**src/rtl/genius_seq_engine.sv**
```systemverilog
// -----------------------------------------------------------------------------
// genius_seq_engine
//
// Run-time generated Genius colour sequence. A free-running 16-bit Fibonacci
// LFSR supplies colour indices. Each round the stored sequence is played out on
// one-hot LEDs, and then the player's presses are checked step by step. A
// correct final press extends the sequence by one colour, up to DEPTH rounds.
//
// Optional feature macro: GENIUS_TIMEOUT_EN
//   When this macro is defined, INPUT gives up after TIMEOUT_CYCLES idle cycles
//   and moves to LOSE. When it is undefined, no timer is built.
//
// Ports:
//   clk           system clock, rising edge
//   rst_n         synchronous active-low reset
//   new_game      single-cycle start pulse. Accepted in every state and has
//                 the highest priority.
//   player_valid  single-cycle press strobe
//   player_color  one-hot pressed colour, qualified by player_valid
//   led_out       one-hot LED drive. All zero when the LEDs are dark.
//   round_len     current sequence length
//   busy          high during playback (PLAY_ON / PLAY_OFF)
//   wait_input    high while waiting for presses (INPUT)
//   step_ok       one-cycle pulse after each correct press
//   game_over     level, high in LOSE
//   game_win      level, high in WIN
//
// Handshake: player_valid/player_color have no ready signal. A strobe is
// consumed on the edge where it is sampled high, and only while the state is
// INPUT. In every other state the strobe is dropped.
// -----------------------------------------------------------------------------
module genius_seq_engine #(
  parameter int          N_COLORS       = 4,
  parameter int          DEPTH          = 16,
  parameter int          ON_CYCLES      = 8,
  parameter int          OFF_CYCLES     = 4,
  parameter logic [15:0] SEED           = 16'hACE1,
  parameter int          TIMEOUT_CYCLES = 64
) (
  input  logic                     clk,
  input  logic                     rst_n,
  input  logic                     new_game,
  input  logic                     player_valid,
  input  logic [N_COLORS-1:0]      player_color,
  output logic [N_COLORS-1:0]      led_out,
  output logic [$clog2(DEPTH):0]   round_len,
  output logic                     busy,
  output logic                     wait_input,
  output logic                     step_ok,
  output logic                     game_over,
  output logic                     game_win
);

  localparam int CW      = $clog2(N_COLORS);
  localparam int IW      = $clog2(DEPTH);
  localparam int RW      = IW + 1;
  localparam int CNT_MAX = (ON_CYCLES > OFF_CYCLES) ? ON_CYCLES : OFF_CYCLES;
  localparam int NW      = $clog2(CNT_MAX + 1);

  localparam logic [NW-1:0] ON_LAST  = NW'(ON_CYCLES - 1);
  localparam logic [NW-1:0] OFF_LAST = NW'(OFF_CYCLES - 1);
  localparam logic [NW-1:0] CNT_ONE  = NW'(1);
  localparam logic [IW-1:0] IDX_ONE  = IW'(1);
  localparam logic [RW-1:0] LEN_ONE  = RW'(1);
  localparam logic [RW-1:0] LEN_MAX  = RW'(DEPTH);

  // Parameter legality is checked at elaboration time.
  if (N_COLORS < 2 || N_COLORS > 8 || (N_COLORS & (N_COLORS - 1)) != 0 ||
      DEPTH < 2 || DEPTH > 64 || ON_CYCLES < 1 || OFF_CYCLES < 1 ||
      SEED == 16'h0000 || TIMEOUT_CYCLES < 1) begin : g_bad_params
    $error("genius_seq_engine: illegal parameter value");
  end

  typedef enum logic [2:0] {
    S_IDLE     = 3'd0,
    S_PLAY_ON  = 3'd1,
    S_PLAY_OFF = 3'd2,
    S_INPUT    = 3'd3,
    S_GAP      = 3'd4,
    S_LOSE     = 3'd5,
    S_WIN      = 3'd6
  } state_t;

  state_t          state;
  logic [15:0]     lfsr;
  logic [CW-1:0]   seq [DEPTH];
  logic [IW-1:0]   idx;
  logic [NW-1:0]   cnt;

`ifdef GENIUS_TIMEOUT_EN
  localparam int            TW       = $clog2(TIMEOUT_CYCLES + 1);
  localparam logic [TW-1:0] TO_LAST  = TW'(TIMEOUT_CYCLES - 1);
  localparam logic [TW-1:0] TMR_ONE  = TW'(1);
  logic [TW-1:0] timer;
`endif

  // The LFSR uses taps 16,14,13,11. Bit 15 is the oldest bit.
  logic          lfsr_fb;
  logic [CW-1:0] new_color;
  logic [CW-1:0] cur_color;
  logic [N_COLORS-1:0] cur_onehot;
  logic          is_last;
  logic          at_depth;

  assign lfsr_fb   = lfsr[15] ^ lfsr[13] ^ lfsr[12] ^ lfsr[10];
  assign new_color = lfsr[CW-1:0];
  assign cur_color = seq[idx];
  assign is_last   = (({1'b0, idx} + LEN_ONE) == round_len);
  assign at_depth  = (round_len == LEN_MAX);

  always_comb begin
    cur_onehot            = '0;
    cur_onehot[cur_color] = 1'b1;
  end

  // All outputs here are decoded from registers only. No input reaches them
  // combinationally.
  always_comb begin
    led_out    = (state == S_PLAY_ON) ? cur_onehot : '0;
    busy       = (state == S_PLAY_ON) || (state == S_PLAY_OFF);
    wait_input = (state == S_INPUT);
    game_over  = (state == S_LOSE);
    game_win   = (state == S_WIN);
  end

  // The sequence array is deliberately left out of reset. Its entries are
  // always written before they are read.
  always_ff @(posedge clk) begin
    if (!rst_n) begin
      state     <= S_IDLE;
      lfsr      <= SEED;
      round_len <= '0;
      idx       <= '0;
      cnt       <= '0;
      step_ok   <= 1'b0;
`ifdef GENIUS_TIMEOUT_EN
      timer     <= '0;
`endif
    end else begin
      lfsr    <= {lfsr[14:0], lfsr_fb};
      step_ok <= 1'b0;
      if (new_game) begin
        seq[0]    <= new_color;
        round_len <= LEN_ONE;
        idx       <= '0;
        cnt       <= '0;
        state     <= S_PLAY_ON;
      end else begin
        case (state)
          S_PLAY_ON: begin
            if (cnt == ON_LAST) begin
              cnt   <= '0;
              state <= S_PLAY_OFF;
            end else begin
              cnt <= cnt + CNT_ONE;
            end
          end
          S_PLAY_OFF: begin
            if (cnt == OFF_LAST) begin
              cnt <= '0;
              if (!is_last) begin
                idx   <= idx + IDX_ONE;
                state <= S_PLAY_ON;
              end else begin
                idx   <= '0;
                state <= S_INPUT;
`ifdef GENIUS_TIMEOUT_EN
                timer <= '0;
`endif
              end
            end else begin
              cnt <= cnt + CNT_ONE;
            end
          end
          S_INPUT: begin
            if (player_valid) begin
`ifdef GENIUS_TIMEOUT_EN
              timer <= '0;
`endif
              // A zero or multi-bit colour can never equal the one-hot
              // expected value, so such a press falls through to LOSE.
              if (player_color == cur_onehot) begin
                step_ok <= 1'b1;
                if (!is_last) begin
                  idx <= idx + IDX_ONE;
                end else if (at_depth) begin
                  state <= S_WIN;
                end else begin
                  // Here round_len < DEPTH, so the write index stays in range.
                  seq[round_len[IW-1:0]] <= new_color;
                  round_len <= round_len + LEN_ONE;
                  idx       <= '0;
                  cnt       <= '0;
                  state     <= S_GAP;
                end
              end else begin
                state <= S_LOSE;
              end
            end
`ifdef GENIUS_TIMEOUT_EN
            else if (timer == TO_LAST) begin
              state <= S_LOSE;
            end else begin
              timer <= timer + TMR_ONE;
            end
`endif
          end
          S_GAP: begin
            if (cnt == OFF_LAST) begin
              cnt   <= '0;
              idx   <= '0;
              state <= S_PLAY_ON;
            end else begin
              cnt <= cnt + CNT_ONE;
            end
          end
          S_IDLE, S_LOSE, S_WIN: begin
            state <= state;
          end
          default: begin
            state <= S_IDLE;
          end
        endcase
      end
    end
  end

endmodule

```
**config.mk**
```make
export PLATFORM = ihp-sg13g2
export DESIGN_NAME = genius_seq_engine
export DESIGN_NICKNAME = d
export VERILOG_FILES = /design/src/rtl/genius_seq_engine.sv
export SDC_FILE = /design/constraint.sdc
export NUM_CORES = 1
export LEC_CHECK = 0
export ABC_CLOCK_PERIOD_IN_PS = 4000
export BUFFER_PORTS_ARGS = -buffer_cell sg13g2_buf_4
export CAP_MARGIN = 20
export CORE_MARGIN = 18
export CORE_UTILIZATION = 38
export CTS_CLUSTER_SIZE = 6
export DETAILED_ROUTE_END_ITERATION = 16
export SLEW_MARGIN = 10
export SYNTH_ARGS = -nofsm -noshare
export SYNTH_HDL_FRONTEND = slang
export SYNTH_SLANG_ARGS = --single-unit
```
**constraint.sdc**
```tcl
create_clock -name clk -period 4 [get_ports clk]
set_input_delay 0.6 -clock clk [delete_from_list [all_inputs] [get_ports clk]]
set_output_delay 0.6 -clock clk [all_outputs]
set_load 0.05 [all_outputs]
```
Yosys cells after proc, flatten, opt, wreduce, memory -nomap -nowiden
Memory sizes are Yosys's and may differ from the RTL's. A register that Yosys moved wholly into a read port is not among the register bits. Index checks and enable logic that the tools add are counted.

$add $sub $neg: 4. Magnitude comparators: 2. Reduce and logical (&&, ||, !) cells: 20. Bitwise operators: 8. Muxes and demuxes: 50. Eq/ne operators: 27.

Operator list (number): 4-bit two-way mux (16); 4-bit case mux with 3 select lines (2); 1-bit two-way mux (21); 3-bit two-way mux (6); 6-bit AND reduction (3); 3-bit case mux with 5 select lines (1); 5-bit AND reduction (3); 3-bit != test, second input constant (4); 2-bit != test, second input constant (5); 3-bit equality test, second input constant (3); 4-bit by 1-bit adder with 4-bit output, second input constant (2); 2-bit by 1-bit != test with 1-bit output, second input constant (4); 2-bit nonzero test (4); 3-bit by 2-bit equality test with 1-bit output, second input constant (2); 2-bit two-way mux (3); 3-bit by 2-bit != test with 1-bit output, second input constant (2); 3-bit nonzero test (2); 2-bit OR reduction (3); 4-bit by 1-bit adder with 5-bit output, second input constant (1); 5-bit by 1-bit adder with 5-bit output, second input constant (1); 5-bit equality test (1); 5-bit equality test, second input constant (1); 1-bit NOT (5); 4-bit by 2-bit equality test with 1-bit output, second input constant (1); other kinds (13) (15).

Memories kept: 1. Output and inout port bits: 14. Register bits after elaboration: 33. Memory bits (writable): 32. Input port bits: 8. Word-level logic and storage cells: 120.

Memory list: seq (words 16, bits a word 2, read ports 1, clocked after memory_dff 1, write ports 1, RTL line 86) `logic [CW-1:0] seq [DEPTH];`.

Logic depth before layout (Yosys ltp)
Gate-level depths: netlist of run 1.

Depth in word-level cells: 13. Depth in mapped cells: 13. Gate-level depth less buffers: 9.

Worst setup path before layout of run 1
OpenSTA, ideal clock, no wires.

Kind: flip-flop to output port. Start: register with a tool-made name. End: output led_out[0]. Path buffers: 1. Required time: 3.400 ns. Arrival time: 1.468 ns. Setup slack: 1.932 ns. Stages on the path, launching flop included: 8. Cells stage by stage: dfrbpq_1 > buf_8 > mux2_2 > o21ai_1 > o21ai_1 > a221oi_1 > inv_1 > nor3_1.

RTL lines: to (decl) (RTL line 45) `output logic [N_COLORS-1:0] led_out,`.

==> out/metrics.csv, run 1 <==
stage,metric,value,unit
place,portBuffers,21,
timing,worstMarginPinSlew,0.497,ns
worst_setup_path,critPathMaxFanout,8,
global_routing,grt-busiest-layer,Metal2,
synth,synth_flop_cell,dfrbpq_1,
synth,synth_cell_type_count,33,
place,dp_hpwl,8750,um
timing,tns,0,ns
die,well_tap_count,0,
final_layout,synthToLayoutAreaGrowth,18.5,%
final_layout,nFillCells,994,
timing,rsz0062_at_grt,false,
global_routing,use_metal2,0.150,
hold_path,min_path_cells,1,
die,fp.coreArea,16600,sq um
drt,wl_per_cell,24.6,um
clocking,holdBufCountCts,0,
outcome,outcome,"complete, but fails checks",
clocking,clk_latency,0.33,ns
clocking,postCtsResizedCells,0,
die,dieWidth,166,um
synth,yosysWarningCount,1,
timing,timing.fmax,375,MHz
clocking,numClockSinks,69,
clocking,clkTransAtPathRegs,0.03,ns
timing,fin_ws,1.33,ns
power_and_ir_drop,peakVddDrop,2530,uV
timing,relSlewSlack,0.802,
die,io_pins,22,
worst_setup_path,worstRegToRegCells,13,
clocking,clock-root-buffer,buf_4,
final_layout,multi_input_area,2740,sq um
clocking,htreeDepth,4,
timing,fin_skew,0.00499,ns
global_routing,use_metal4,0.00131,
power_and_ir_drop,powerDensity,204,nW/um^2
synth,synthCells,337,
global_routing,grt_max_degree,17,
timing,finalSetupViolations,0,
drt,drt_pass1_iterations,4,
timing,min_period,2.67,ns
synth,post-synth-top-area-fraction,0.528,
clocking,clockBufferDepth,2,
run,cap_violations,0,
synth,synth_common_cells,"69 x dfrbpq_1, 36 x mux2_1, 29 x nor2_1, 18 x inv_1",
synth,synth.area.top_cells,"dfrbpq_1 53%, mux2_1 10%, nor2_1 3.3%, mux4_1 3.0%, o21ai_1 2.3%",
final_layout,fin_util,0.457,
worst_setup_path,cp-start-kind,register,
global_routing,grt_pass1_vias,2734,
timing,hold_viol,0,
timing,drv_fanout,1,
clocking,cts_setup_buffers,0,
synth,syn_area_per_cell,19.0,sq um
final_layout,insertedDiodeCount,0,
synth,synth-seq-cells,69,
timing,min_period_over_period,0.667,
place,post-place-ws,1.35,ns
die,die_area,27500,sq um
synth,yosysSeqAreaShare,0.528,
drt,drt_iter0_markers,120,
global_routing,antenna_found_initial,0,
clocking,cts-buffers-inserted,17,
place,gp_congestion,0.497,
drt,drc,0,
synth,synth_most_common_cell,dfrbpq_1,
worst_setup_path,crit_type,reg2reg,
global_routing,gr-total-overflow,0,
final_layout,seq_area,3380,sq um
global_routing,globalRouteTotalUtil,0.0581,
hold_path,hp-class,reg2reg,
global_routing,grt_pass1_wl,18000,um
clocking,cts_tree,done,
synth,synth_top_area_cell,dfrbpq_1,
synth,netlist_area,6400,sq um
die,num_rows,34,
drt,detail-route-antenna-nets,0,
die,start_util,0.386,
drt,finalWirelength,11200,um
drt,drt-vias-per-instance,5.79,
power_and_ir_drop,p_leak,0.597,uW
outcome,violations,fanout limit,
die,die_y,166,um
worst_setup_path,crit_path_end_kind,register,
final_layout,drive_above_1_share,0.101,
timing,report.final.slew_viol_count,0,
final_layout,layout.nets,453,
global_routing,gr-usage-metal3,0.0892,
worst_setup_path,critPathArrivalTime,2.88,ns
worst_setup_path,cp.required,4.21,ns
drt,vias,2629,
==> final cells by class <==
class,instances,area share
sequential,69,0.445
multi-input combinational,233,0.361
tie,69,0.0660
timing repair buffer,37,0.0555
clock buffer,17,0.0516
inverter,18,0.0129
clock inverter,11,0.00789
==> through the flow <==
| stage | cell area, sq um | power (uW) | hold slack (ns) | cells |
|---|---|---|---|---|
| global route | 7590 | 1600 | 0.266 | 454 |
| global placement | 7140 | 1040 | 0.251 | 426 |
| finish | 7590 | 1550 | 0.259 | 454 |
| CTS | 7590 | 1560 | 0.258 | 454 |
| detailed placement | 7140 | 1050 | 0.252 | 426 |
| floorplan | 6900 | 1020 | 0.249 | 405 |
==> state kept, by name, indices dropped and copies added, names as in the netlist, named ones only <==
name	cells
seq	32
lfsr	16
round_len	5
cnt	4
idx	4
state	3
step_ok	1
==> critical path: stages (launching register included) <==
cell      delay [ns]
dfrbpq_1        0.21
buf_1           0.21
mux2_1          0.16
a221oi_1        0.10
or2_1           0.13
a221oi_1        0.41
nand4_1         0.20
nand4_1         0.13
buf_1           0.18
nand2_2         0.12
buf_1           0.14
buf_1           0.13
nor4_1          0.22
mux2_1          0.21
==> logic make-up after synthesis <==
group           count (synthesis)  share of synthesized area
compound gates                 42                     0.0694
xor+xnor                        7                     0.0159
buf+inv                        34                     0.0434
flops                          69                      0.528
mux                            44                      0.141
other cells                     1                    0.00113
simple gates                  140                      0.201
==> worst paths after layout <==
check                start   endpoint  slack, ns
hold / removal     lfsr[2]    lfsr[3]       0.26
hold reg to reg    lfsr[2]    lfsr[3]       0.26
setup reg to reg  register  seq[4][1]       1.33
setup / recovery  register  seq[4][1]       1.33
==> per-layer routing <==
metal	part of all wire	routed length, um	vias to the layer above
Metal5	0.0013	15	-
Metal4	0.035	396	3
Metal3	0.43	4820	52
Metal2	0.53	5950	1169
Metal1	-	-	1405
==> cell usage in the layout (no fill, tap or decap) <==
cell type,synthesis,routed
and4_2,1,1
nor2_1,29,29
nand2_2,1,1
or2_1,5,5
nand2_1,16,16
o21ai_1,16,16
or4_1,2,2
a21oi_1,12,12
and3_1,7,7
mux2_2,3,3
buf_4,2,22
mux4_1,5,5
nor3_2,2,2
nand2b_1,13,13
buf_1,11,16
nor2b_1,10,10
a22oi_1,1,1
nand4_1,5,5
a221oi_1,8,8
xnor2_1,4,4
xor2_1,3,3
and2_1,14,14
nor4_1,8,8
mux2_1,36,36
nand3_1,12,12
nand3b_1,3,3
dfrbpq_1,69,69
tiehi,1,69
or3_2,1,1
nor3_1,11,11
inv_1,18,29
a21o_1,5,5
buf_8,3,16
==> power breakdown <==
group / internal, uW / switching [uW]
registers: 946 / 9.28
clock network: 309 / 199
logic: 30.9 / 50.7
Note: power is estimated with default switching activity, not from simulation.
==> inputs of run 2 (changes only) <==
ABC_AREA = 1   (was default)
ABC_CLOCK_PERIOD_IN_PS = 2700   (was 4000)
clock period = 2.7 ns   (was 4 ns; I/O delays follow)
==> run 2 against run 1 <==
Final cell count up 31%. Die area up 5.2%. Via count up 20%. The run still ends with fanout limit unresolved. Design area up 6.2%. Core utilization down 0.073 points.
==> out/metrics.csv, run 2 <==
stage,metric,value,unit,change
clocking,clkTransAtPathRegs,0.03,ns,about the same
final_layout,drive_above_1_share,0.124,,+0.0226
drt,drc,0,,unchanged
final_layout,fin_util,0.457,,-0.000729
synth,syn_area_per_cell,14.5,sq um,-24%
drt,finalWirelength,12100,um,+8.5%
final_layout,reg_top3,"seq x32, lfsr x16, round_len x5",,
drt,wl_per_cell,20.3,um,-17%
clocking,holdBufCountCts,0,,unchanged
hold_path,hp-class,in2reg,,
die,die_y,170,um,+2.6%
timing,min_period_over_period,0.866,,+0.199
timing,tns,0,ns,unchanged
timing,relSlewSlack,0.845,,+0.0431
timing,finalSetupViolations,0,,unchanged
worst_setup_path,critPathArrivalTime,2.55,ns,-0.33 ns
drt,drt-metal2-wl,6600,um,+11%
place,gp_congestion,0.532,,+7.2%
timing,min_period,2.34,ns,-0.328 ns
run,cap_violations,0,,unchanged
final_layout,most-common-layout-cells,"123 x nand2_1, 69 x dfrbpq_1, 69 x tiehi",,
global_routing,grt_pass1_wl,19700,um,+9.3%
clocking,postCtsResizedCells,0,,unchanged
synth,synth_xor_area_frac,0.0213,,+0.00539
power_and_ir_drop,seqPwrFrac,0.546,,-0.072
timing,report.final.slew_viol_count,0,,unchanged
timing,drv_fanout,1,,unchanged
final_layout,largest_register_ffs,32,,unchanged
clocking,cts-buffers-inserted,17,,unchanged
drt,drt_iter0_markers,219,,+83%
global_routing,antenna_found_initial,0,,unchanged
drt,wl_metal4,398,um,+0.51%
power_and_ir_drop,swShare,0.240,,+0.0719
clocking,clockBufferDepth,2,,unchanged
place,dp_hpwl,9580,um,+9.5%
power_and_ir_drop,powerDensity,338,nW/um^2,+66%
die,dieWidth,170,um,+2.6%
drt,detail-route-antenna-nets,0,,unchanged
synth,yosys.area_share.simple,0.366,,+0.165
synth,synthCells,472,,+40%
timing,hold_viol,0,,unchanged
global_routing,grt_max_degree,17,,unchanged
drt,drt_pass1_iterations,5,,+1
drt,vias,3160,,+20%
die,fp.coreArea,17700,sq um,+6.4%
worst_setup_path,critPathMaxStageDelay,0.29,ns,-0.12 ns
power_and_ir_drop,clockPowerShare,0.278,,-0.051
global_routing,grt_pass1_vias,3224,,+18%
worst_setup_path,crit_path_end_kind,register,,
clocking,cts_setup_buffers,0,,unchanged
synth,synth_flop_cell,dfrbpq_1,,
power_and_ir_drop,power_frac_comb,0.175,,+0.122
synth,synth_common_cells,"123 x nand2_1, 69 x dfrbpq_1, 60 x nand3_1, 50 x inv_1, 28 x nor2_1",,
synth,synthMuxAreaShare,0,,-0.141
global_routing,globalRouteTotalUtil,0.0601,,+0.00196
final_layout,insertedDiodeCount,0,,unchanged
power_and_ir_drop,p_leak,0.631,uW,+5.6%
drt,wl_metal3,5130,um,+6.4%
clocking,cts_tree,done,,
power_and_ir_drop,peakVddDrop,3080,uV,+22%
worst_setup_path,crit_type,reg2reg,,
power_and_ir_drop,internal-power,2070,uW,+61%
synth,yosysWarningCount,1,,unchanged
worst_setup_path,critical-path-slowest-cell,nand3_1,,
synth,synth_most_common_cell,nand2_1,,
synth,synth_cell_type_count,31,,-6.1%
synth,synth.area.top_cells,"dfrbpq_1 50%, nand2_1 13%, nand3_1 8.0%, inv_1 4.0%, nor2_1 3.0%",,
final_layout,design_area,8060,sq um,+6.2%
place,portBuffers,21,,unchanged
global_routing,gr-total-overflow,0,,unchanged
worst_setup_path,critPathMaxFanout,8,,unchanged
final_layout,layout.nets,596,,+32%
clocking,clk_latency,0.33,ns,about the same
clocking,numClockSinks,69,,unchanged
die,start_util,0.387,,+0.000890
die,well_tap_count,0,,unchanged
timing,timing.fmax,428,MHz,+14%
outcome,violations,fanout limit,,
synth,synth-seq-cells,69,,unchanged
synth,synth_compound_area_frac,0.0507,,-0.0187
outcome,outcome,"complete, but fails checks",,
clocking,htreeDepth,4,,unchanged
synth,netlist_area,6830,sq um,+6.6%
timing,fin_skew,0.00741,ns,+0.00243 ns
synth,synth_top_area_cell,dfrbpq_1,,
final_layout,regMostFlops,seq,,
synth,post-synth-top-area-fraction,0.495,,-0.0328
synth,synth_comb_area_leader,simple AND/OR/NAND/NOR gates,,
worst_setup_path,cp-start-kind,register,,
die,die_area,28900,sq um,+5.2%
timing,rsz0062_at_grt,false,,
die,io_pins,22,,unchanged
final_layout,synthToLayoutAreaGrowth,18.1,%,
worst_setup_path,cp.required,2.91,ns,-1.30 ns
worst_setup_path,path_cells,buf_1 -> nand2_1 -> nand3_1 -> nand3_1 -> nand2_1 -> nand2_1 -> nand2_2 -> nand3_1 -> nand2_1 -> nand2_2 -> nor2_2 -> nand3_1 -> nor2_2 -> buf_1 -> nand2_1 -> nand2_1 -> nand2_1,,
timing,worstMarginPinSlew,0.389,ns,-0.108 ns
worst_setup_path,crit_top_cell,nand2_1,,
place,placed_area,7610,sq um,+6.6%
synth,yosysSeqAreaShare,0.495,,-0.0328
power_and_ir_drop,p_switching,652,uW,+150%
die,num_rows,35,,+2.9%
timing,timing.hold.ws,0.242,ns,-0.0175 ns
final_layout,layout_commonest_cell,nand2_1,,
drt,drt-vias-per-instance,5.29,,-8.6%
clocking,clock-root-buffer,buf_4,,
[run 2: cell count changes in the layout (fill, tap and decap cells not counted), sizes merged, moves of 8 or more]
cell   previous run  this run
mux2             39         0
nand2            17       141
and2             14         1
nor3             13        26
a21oi            12        20
inv              29        63
nand3            12        60
[run 2: kinds of logic (layout without fill, tap and decap cells)]
group	after synthesis	after routing
AND/OR/NAND/NOR	293	293
flip-flops	69	69
buffers and inverters	62	119
AO/OA/AOI/OAI	37	37
XOR/XNOR	10	10
other	1	69
[run 2: power groups by stage]
stage	clock [uW]	combinational (uW)	sequential, uW
after floorplan	0	358	1490
after global placement	0	467	1500
after detailed placement	0	473	1500
after CTS	773	477	1490
after global routing	818	531	1490
final	758	477	1490
[run 2: final cells by class]
type | instances | area (sq um)
Clock buffer | 17 | 392
Clock inverter | 11 | 59.9
Fill cell | 1080 | 9590
Inverter | 52 | 298
Multi-Input combinational cell | 340 | 2990
Sequential cell | 69 | 3380
Tie cell | 69 | 501
Timing Repair Buffer | 39 | 437
[run 2: routing by layer]
metal,GRT usage,up-vias,part of all wire
Metal5,0,-,0
Metal1,-,1741,-
Metal3,0.0943,59,0.42
Metal2,0.149,1360,0.54
Metal4,0.00395,0,0.033
[run 2: path summary, 6_finish.rpt]
| path | start | to | slack (ns) | cells past startpoint |
|---|---|---|---|---|
| hold reg to reg | lfsr[3] | lfsr[4] | 0.26 | 2 |
| setup / recovery | register | seq[1][0] | 0.36 | 17 |
| hold / removal | rst_n | lfsr[7] | 0.24 | 2 |
| setup reg to reg | register | seq[1][0] | 0.36 | 17 |
[run 2: worst max-delay path, delay by kind of cell (launching register included)]
family,cells,cell delay [ns]
and+or+nand+nor,15,1.56
buffers and inverters,2,0.41
DFF,1,0.25
[run 2: per-stage QoR]
stage | total power (uW) | instances | setup WS (ns)
floorplan | 1850 | 540 | 0.829
global placement | 1960 | 569 | 0.462
detailed placement | 1970 | 569 | 0.377
CTS | 2740 | 597 | 0.369
global route | 2840 | 597 | 0.118
finish | 2720 | 597 | 0.361
==> inputs of run 3 (changes only) <==
ABC_AREA = default   (was 1)
SETUP_SLACK_MARGIN = 0.2   (was default)
==> run 3 against run 2 <==
The flow still finishes with violations (fanout limit). Setup slack improved by 0.0049 ns. Fmax rose by 0.21%. Sequential cell count did not move. Hold slack improved by 0.00071 ns. Die area fell by 4.9%. Final cell count fell by 23%. Design area fell by 5.3%. Clock-buffer cell count did not move. Routed wire length fell by 12%. Non-clock buffer count rose by 4. Sequential power fell by 5%.
==> out/metrics.csv, run 3 (synthesis gave the netlist of run 1 again) <==
stage,metric,value,unit,change
outcome,outcome,"complete, but fails checks",,
outcome,violations,fanout limit,,
timing,min_period_over_period,0.864,,-0.00181
clocking,clk_latency,0.33,ns,about the same
drt,vias,2634,,-17%
timing,fin_ws,0.366,ns,+0.00487 ns
worst_setup_path,cp.required,2.91,ns,about the same
timing,rsz0062_at_grt,false,,
timing,finalSetupViolations,0,,unchanged
clocking,numClockSinks,69,,unchanged
timing,relSlewSlack,0.816,,-0.0291
power_and_ir_drop,p_leak,0.593,uW,-6.0%
worst_setup_path,crit_path_end_kind,register,,
timing,timing.fmax,428,MHz,+0.21%
die,num_rows,34,,-2.9%
global_routing,gr-total-overflow,0,,unchanged
global_routing,grt_pass1_vias,2721,,-16%
timing,worstMarginPinSlew,0.462,ns,+0.0729 ns
die,die_y,166,um,-2.5%
clocking,htreeDepth,4,,unchanged
clocking,clockBufferDepth,2,,unchanged
timing,drv_fanout,1,,unchanged
clocking,clock-root-buffer,buf_4,,
worst_setup_path,r2r_slack,0.37,ns,about the same
drt,drc,0,,unchanged
clocking,cts_tree,done,,
final_layout,regMostFlops,seq,,
hold_path,hp-class,in2reg,,
global_routing,grt_pass1_wl,17200,um,-13%
die,io_pins,22,,unchanged
final_layout,fin_util,0.460,,+0.00357
power_and_ir_drop,peakVddDrop,3170,uV,+2.7%
final_layout,design_area,7640,sq um,-5.3%
worst_setup_path,critPathMaxFanout,8,,unchanged
global_routing,antenna_found_initial,0,,unchanged
place,gp_congestion,0.487,,-8.6%
run,cap_violations,0,,unchanged
final_layout,most-common-layout-cells,"69 x dfrbpq_1, 69 x tiehi, 36 x mux2_1",,
power_and_ir_drop,powerDensity,300,nW/um^2,-11%
drt,drt_iter0_markers,137,,-37%
timing,tns,0,ns,unchanged
timing,min_period,2.33,ns,-0.00487 ns
timing,hold_viol,0,,unchanged
drt,detail-route-antenna-nets,0,,unchanged
clocking,cts-buffers-inserted,17,,unchanged
final_layout,largest_register_ffs,32,,unchanged
place,dp.cells,426,,-25%
drt,drt_pass1_iterations,4,,-1
final_layout,synthToLayoutAreaGrowth,19.3,%,
global_routing,globalRouteTotalUtil,0.0550,,-0.00506
timing,fin_skew,0.00600,ns,-0.00141 ns
final_layout,insertedDiodeCount,0,,unchanged
drt,drt-vias-per-instance,5.73,,+8.2%
place,placed_area,7140,sq um,-6.2%
final_layout,layout.cells.non_filler,460,,-23%
die,well_tap_count,0,,unchanged
drt,finalWirelength,10700,um,-12%
die,die_area,27500,sq um,-4.9%
die,start_util,0.386,,-0.000890
final_layout,drive_above_1_share,0.104,,-0.0196
place,dp_hpwl,8280,um,-14%
worst_setup_path,worstRegToRegCells,12,,-5
worst_setup_path,cp-start-kind,register,,
timing,report.final.slew_viol_count,0,,unchanged
drt,wl_per_cell,23.2,um,+14%
die,dieWidth,166,um,-2.5%
clocking,holdBufCountCts,0,,unchanged
final_layout,layout.nets,459,,-23%
worst_setup_path,crit_type,reg2reg,,
clocking,clkTransAtPathRegs,0.03,ns,about the same
place,portBuffers,21,,unchanged
hold_path,min_path_cells,2,,unchanged
global_routing,grt_max_degree,17,,unchanged
clocking,postCtsResizedCells,0,,unchanged
die,fp.coreArea,16600,sq um,-6.0%
final_layout,reg_top3,"seq x32, lfsr x16, round_len x5",,
worst_setup_path,critPathArrivalTime,2.54,ns,about the same
place,post-place-ws,0.233,ns,-0.145 ns
==> run 3: changes by cell type in the layout (fill, tap and decap cells not counted), sizes merged, moves of 7 or more <==
| cell | before | now |
|---|---|---|
| and3 | 0 | 7 |
| a21oi | 20 | 12 |
| nand2 | 141 | 17 |
| a221oi | 1 | 8 |
| nand3 | 60 | 12 |
| mux2 | 0 | 39 |
| nand2b | 20 | 13 |
| inv | 63 | 29 |
| nor3 | 26 | 13 |
| and2 | 1 | 14 |
==> run 3: cell type report <==
class | instances | area, sq um
clock buffer | 17 | 392
clock inverter | 11 | 59.9
fill | 997 | 8960
inverter | 18 | 98.0
multi-input combinational | 233 | 2740
sequential | 69 | 3380
tie | 69 | 501
timing repair buffer | 43 | 468
==> run 3: final timing paths <==
| kind | startpoint | to |
|---|---|---|
| worst min register to register | lfsr[8] | lfsr[9] |
| worst min-delay path | rst_n | lfsr[6] |
| worst max-delay path | register | seq[7][1] |
| worst max register to register | register | seq[7][1] |
==> run 3: per-layer routing <==
layer   global-route usage  wire length (um)  vias to the layer above
Metal1                   -                 -                     1412
Metal2               0.136              5560                     1174
Metal3              0.0896              4930                       46
Metal4                   0               188                        2
Metal5                   0                 2                        -
==> run 3: critical path: stages, from the launching register on <==
cell	delay (ns)
dfrbpq_1	0.27
buf_1	0.14
or2_1	0.12
o21ai_1	0.12
o21ai_1	0.08
a221oi_1	0.32
buf_1	0.18
nand3b_1	0.09
nand4_1	0.25
nand2_2	0.13
buf_2	0.17
or4_1	0.16
mux2_1	0.18
==> run 3: metrics by stage <==
step	hold WS, ns	power [uW]
6_report	0.242	2290
5_1_grt	0.219	2370
4_1_cts	0.233	2310
3_5_place_dp	0.255	1550
3_3_place_gp	0.252	1550
2_1_floorplan	0.249	1510
==> run 3: power breakdown <==
group | internal (uW) | switching [uW]
combinational | 49.9 | 77.1
clock | 458 | 293
sequential | 1400 | 12.3
total | 1910 | 383
==> run 3: repair_timing <==
item / CTS / global route
hold endpoints to repair: 0 / 0
setup buffers: 0 / 6
endpoints found under the setup margin: 0 / 34
